File: src/rtl/imem_arbiter.sv
// imem_arbiter: byte-serial memory sequencer shared between instruction fetch
// (IF) and the load/store unit (LS). One byte moves per cycle; 8/16/32-bit
// little-endian transfers are split or assembled here. Round-robin on ties.
module imem_arbiter (
   input  logic        clk,
   input  logic        rst_n,
   input  logic        if_req,
   input  logic [31:0] if_addr,
   output logic [31:0] if_rdata,
   output logic        if_done,
   input  logic        ls_req,
   input  logic        ls_we,
   input  logic [1:0]  ls_size,
   input  logic [31:0] ls_addr,
   input  logic [31:0] ls_wdata,
   output logic [31:0] ls_rdata,
   output logic        ls_done,
   output logic [31:0] mem_addr,
   output logic        mem_we,
   output logic [7:0]  mem_wdata,
   input  logic [7:0]  mem_rdata,
   output logic        busy
);

   typedef enum logic [1:0] {IDLE, XFER, RESP} state_t;
   typedef enum logic {PORT_IF, PORT_LS} port_t;

   state_t      state;
   port_t       port;        // port owning the current transfer
   port_t       last_grant;  // loser of the next tie
   logic        we_q;
   logic [1:0]  last_idx;    // index of the final byte (nbytes - 1)
   logic [1:0]  cnt;         // byte index within the transfer
   logic [31:0] wdata_q;
   logic [31:0] asm_q;       // read assembly register

   port_t       grant_port;
   logic        grant_valid;
   logic [31:0] g_addr;
   logic        g_we;
   logic [1:0]  g_last;
   logic [31:0] g_wdata;
   logic [31:0] asm_next;
   logic [1:0]  lane_next;
   logic [7:0]  wbyte_next;

   // Arbitration: single requester wins outright, a tie goes to the port not served last.
   always_comb begin
      // NOTE: every output of a combinational block gets a default first so no latch is inferred.
      grant_port = PORT_LS;
      if (if_req && ls_req)
         grant_port = (last_grant == PORT_LS) ? PORT_IF : PORT_LS;
      else if (if_req)
         grant_port = PORT_IF;
   end

   assign grant_valid = if_req | ls_req;

   // Attributes of the winning request; IF is always a 4-byte read.
   always_comb begin
      g_addr  = ls_addr;
      g_we    = ls_we;
      g_wdata = ls_wdata;
      case (ls_size)
         2'd0:    g_last = 2'd0;
         2'd1:    g_last = 2'd1;
         default: g_last = 2'd3;
      endcase
      if (grant_port == PORT_IF) begin
         g_addr  = if_addr;
         g_we    = 1'b0;
         g_wdata = 32'h0;
         g_last  = 2'd3;
      end
   end

   // Assembly register with the byte arriving this cycle merged into lane cnt.
   always_comb begin
      asm_next = asm_q;
      asm_next[{cnt, 3'b000} +: 8] = mem_rdata;
   end

   assign lane_next  = cnt + 2'd1;
   assign wbyte_next = wdata_q[{lane_next, 3'b000} +: 8];

   // Sequencer FSM; memory bus, done pulses and rdata are all registered.
   always_ff @(posedge clk or negedge rst_n) begin
      if (!rst_n) begin
         state      <= IDLE;
         port       <= PORT_IF;
         last_grant <= PORT_LS;
         we_q       <= 1'b0;
         last_idx   <= 2'd0;
         cnt        <= 2'd0;
         wdata_q    <= 32'h0;
         asm_q      <= 32'h0;
         if_rdata   <= 32'h0;
         if_done    <= 1'b0;
         ls_rdata   <= 32'h0;
         ls_done    <= 1'b0;
         mem_addr   <= 32'h0;
         mem_we     <= 1'b0;
         mem_wdata  <= 8'h0;
         busy       <= 1'b0;
      end else begin
         // NOTE: state registers use non-blocking assignments so every update sees pre-edge values.
         case (state)
            IDLE: begin
               if (grant_valid) begin
                  state      <= XFER;
                  port       <= grant_port;
                  last_grant <= grant_port;
                  we_q       <= g_we;
                  last_idx   <= g_last;
                  wdata_q    <= g_wdata;
                  cnt        <= 2'd0;
                  // Cleared so lanes beyond a short read come out as zero.
                  asm_q      <= 32'h0;
                  mem_addr   <= g_addr;
                  mem_we     <= g_we;
                  mem_wdata  <= g_we ? g_wdata[7:0] : 8'h0;
                  busy       <= 1'b1;
               end
            end
            XFER: begin
               if (!we_q)
                  asm_q <= asm_next;
               if (cnt == last_idx) begin
                  state     <= RESP;
                  cnt       <= 2'd0;
                  mem_addr  <= 32'h0;
                  mem_we    <= 1'b0;
                  mem_wdata <= 8'h0;
                  // rdata is loaded on entry to RESP so it is valid alongside done.
                  if (port == PORT_IF) begin
                     if_done  <= 1'b1;
                     if_rdata <= asm_next;
                  end else begin
                     ls_done <= 1'b1;
                     if (!we_q)
                        ls_rdata <= asm_next;
                  end
               end else begin
                  cnt       <= lane_next;
                  // 32-bit increment wraps 0xFFFFFFFF to 0 naturally.
                  mem_addr  <= mem_addr + 32'd1;
                  mem_wdata <= we_q ? wbyte_next : 8'h0;
               end
            end
            RESP: begin
               state   <= IDLE;
               if_done <= 1'b0;
               ls_done <= 1'b0;
               busy    <= 1'b0;
            end
            default: state <= IDLE;
         endcase
      end
   end

endmodule

File: config.mk
export PLATFORM = asap7
export DESIGN_NAME = imem_arbiter
export DESIGN_NICKNAME = d
export VERILOG_FILES = /design/src/rtl/imem_arbiter.sv
export SDC_FILE = /design/constraint.sdc
export NUM_CORES = 1
export LEC_CHECK = 0
export BUFFER_PORTS_ARGS = -buffer_cell BUFx4_ASAP7_75t_R
export CORE_ASPECT_RATIO = 0.75
export CORE_MARGIN = 0.5
export CORE_UTILIZATION = 58
export CORNER = WC
export CTS_BUF_LIST = BUFx16f_ASAP7_75t_R
export CTS_CLUSTER_SIZE = 28
export DETAILED_ROUTE_END_ITERATION = 8
export GPL_TIMING_DRIVEN = 0
export HOLD_SLACK_MARGIN = 12.0
export PLACE_DENSITY = 0.81
export SYNTH_ARGS = -nofsm -noshare
export SYNTH_HDL_FRONTEND = slang
export SYNTH_SLANG_ARGS = --single-unit
File: constraint.sdc
# times in ps, capacitances in fF
create_clock -name clk -period 1330 [get_ports clk]
set_input_delay 199.5 -clock clk [delete_from_list [all_inputs] [get_ports clk]]
set_output_delay 199.5 -clock clk [all_outputs]
set_load 1 [all_outputs]
==> metrics.yaml <==
outcome:
  outcome: "finished, final reports clean"
synthesis:
  syn_area_um2: 147
  yosysWarnings: 1
  synth_common_cells: "INVx1 (190), DFFASRHQNx1 (181), AO21x1 (137)"
  synth.most_common_cell: "INVx1"
  avgSynthCellArea_um2: 0.133
  synthArstFlopShare_pct: 100
  synth_area_leaders: "DFFASRHQNx1 (47%), AO21x1 (8.2%), OA21x2 (6.9%), INVx1 (5.7%), NAND2x1 (5.1%)"
  ys_seq_area_share_pct: 46.7
  synth_flop_cell: "DFFASRHQNx1"
  yosys.cell_types.count: 32
  yosys.area.top_type: "DFFASRHQNx1"
  synth_top_area_share_pct: 46.7
  syn_inst: 1102
  ys_ff_latch: 181
sta:
  grt_setup_unrepaired: "false"
  tns_ps: 0
  slew_violations: 0
  worst_slew_pin_slew_ps: 185
  hold_viol_final: 0
  slew_headroom_pct: 42.1
  whs_ps: 85.1
  max_freq_mhz: 1850
  finalCriticalPeriod_ps: 539
  fin_crit_sh_pct: 40.5
  setup_violations: 0
  skew_ps: 10.7
drt:
  routedWlPerCell_um: 2.26
  drc: 0
  antenna_left: 0
  drt_wl_total_um: 3690
  vias: 12400
  firstDrtPassIters: 4
  via_per_inst: 7.57
  drt-initial-drc-count: 401
clock_tree:
  cts_buffer_depth: 2
  ctsHoldBuffers: 0
  cts_tree: "built"
  cts_buffers: 17
  clock_sinks: 181
  cts_setup_buffers: 0
  htreeDepth: 4
  cts_resized: 0
  root_buffer: "BUFx16f"
  clkTransAtPathRegs_ps: 19
  clk_latency_ps: 88
grt:
  grt_pass1_vias: 10800
  grt_overflow: 0
  grt_pass1_wl_um: 5620
  grt_usage_pct: 15.9
  grt_max_degree: 71
pwr:
  powerDensity_mw_per_mm2: 4340
  p_leak_nw: 1910
  finalPower_mw: 0.814
  vdd_ir_drop_max_mv: 2.31
cells_and_area:
  fin_nets: 1631
  ff_latch_area_um2: 68.6
  nFillCells: 1313
  area_growth_pct: 27.7
  multi_input_area_um2: 62.0
  drive_above_1_share_pct: 33.1
  postLayoutCellArea_um2: 188
  diodes: 0
floorplanning:
  die-area_um2: 286
  die_w_um: 19.4
  start_util_pct: 59.4
  row_count: 50
  core-area_um2: 247
  die_h_um: 14.8
  ios: 219
hold_path:
  min_to: "if_done"
  hp-class: "flip-flop to flip-flop"
  hold_depth: 1
  min_from: "if_done"
critical_path:
  rr_endpoint: "mem_addr[30]"
  crit_type: "flip-flop to flip-flop"
  critPathLaunchType: "flip-flop"
  path_buf_inv: 3
  crit_path_end_kind: "flip-flop"
  r2r_slack_ps: 791
  slowest_delay_ps: 115
  crit_family: "simple AND/OR/NAND/NOR gates"
  reg2reg_from: "mem_addr[0]"
  path_cells: "OR3x1 -> BUFx6f -> OR4x1 -> BUFx6f -> OR4x1 -> AO221x1 -> OA211x2 -> BUFx6f"
  reg2reg_depth: 8
  crit_start: "mem_addr[0]"
  path_max_fanout: 10
  crit_required_ps: 1405
  crit_path_top_delay_cell: "DFFASRHQNx1"
  crit_top_cell: "BUFx6f"
  arrival_ps: 614
job:
  cap_violations: 0
placed_design:
  io_buffer_count: 217
  place.gp.congestion: 0.573
  hpwl_um: 2760
  postPlaceCellArea_um2: 181
layout by cell type, fill, tap and decap left out, types with 15 or more instances in the layout:
master,Yosys,final
AND3x1,73,73
NOR2x1,26,26
AO21x1,137,137
INVx1,190,191
AO22x1,15,15
BUFx16f,0,17
DFFASRHQNx1,181,181
OR4x1,20,20
OR3x1,15,15
OA21x2,99,99
BUFx4,0,216
TIEHIx1,1,181
AND2x2,24,24
AO32x1,48,48
BUFx2,100,100
NAND2x1,85,85
worst max-delay path by stage:
stage / end / slack, ps / depth (start not counted)
3_5_place_dp: mem_addr[9] / 738 / 8
2_1_floorplan: wdata_q[24] / 806 / 7
4_1_cts: mem_addr[30] / 798 / 8
5_1_grt: mem_addr[30] / 787 / 8
3_3_place_gp: last_grant / 735 / 1
6_report: mem_addr[30] / 791 / 8
per-layer routing:
layer | wire (um) | vias up | global-route usage (%)
M3 | 1700 | 1278 | 29.9
M5 | 122 | 0 | 3.17
M1 | - | 4373 | -
M7 | 0 | - | 0
M6 | 0 | 0 | 0
M2 | 1220 | 6537 | 40.8
M4 | 640 | 176 | 4.68
layout make-up:
class / instances / area share, %
Tap cell: 100 / 1.55
Clock buffer: 17 / 2.91
Inverter: 190 / 4.43
Sequential cell: 181 / 36.6
Tie cell: 181 / 4.22
Timing Repair Buffer: 219 / 12.3
Buffer: 105 / 4.21
Clock inverter: 15 / 0.715
Multi-Input combinational cell: 625 / 33.1
power breakdown:
group / switching [mW] / internal (mW) / leakage [nW] / total (mW)
Combinational: 0.209 / 0.230 / 1370 / 0.441
Sequential: 0.0433 / 0.205 / 408 / 0.249
Clock: 0.0527 / 0.0719 / 137 / 0.125
Total: 0.305 / 0.507 / 1910 / 0.814
flip-flops by register name (all words and copies together), names as in the netlist:
name	count
mem_we	1
mem_addr	32
ls_rdata	32
last_grant	1
wdata_q	32
ls_done	1
cnt	2
mem_wdata	8
state	2
if_done	1
port	1
asm_q	32
busy	1
last_idx	2
if_rdata	32
we_q	1
per-stage QoR:
stage	util, %	instances	setup WS [ps]
5_1_grt	75.9	1633	787
3_5_place_dp	73.1	1601	738
4_1_cts	75.9	1633	798
6_report	75.9	1633	791
3_3_place_gp	72.8	1599	735
2_1_floorplan	-	1282	806
cell families after synthesis:
group | count (synthesis) | synth area share [%]
other | 1 | 0.0298
and+or+nand+nor | 267 | 16.5
xor gates and xnor gates | 2 | 0.218
buffers and inverters | 295 | 11.0
AOI/OAI and AO/OA | 356 | 25.5
DFF | 181 | 46.7
(Power assumes the default switching activity.)
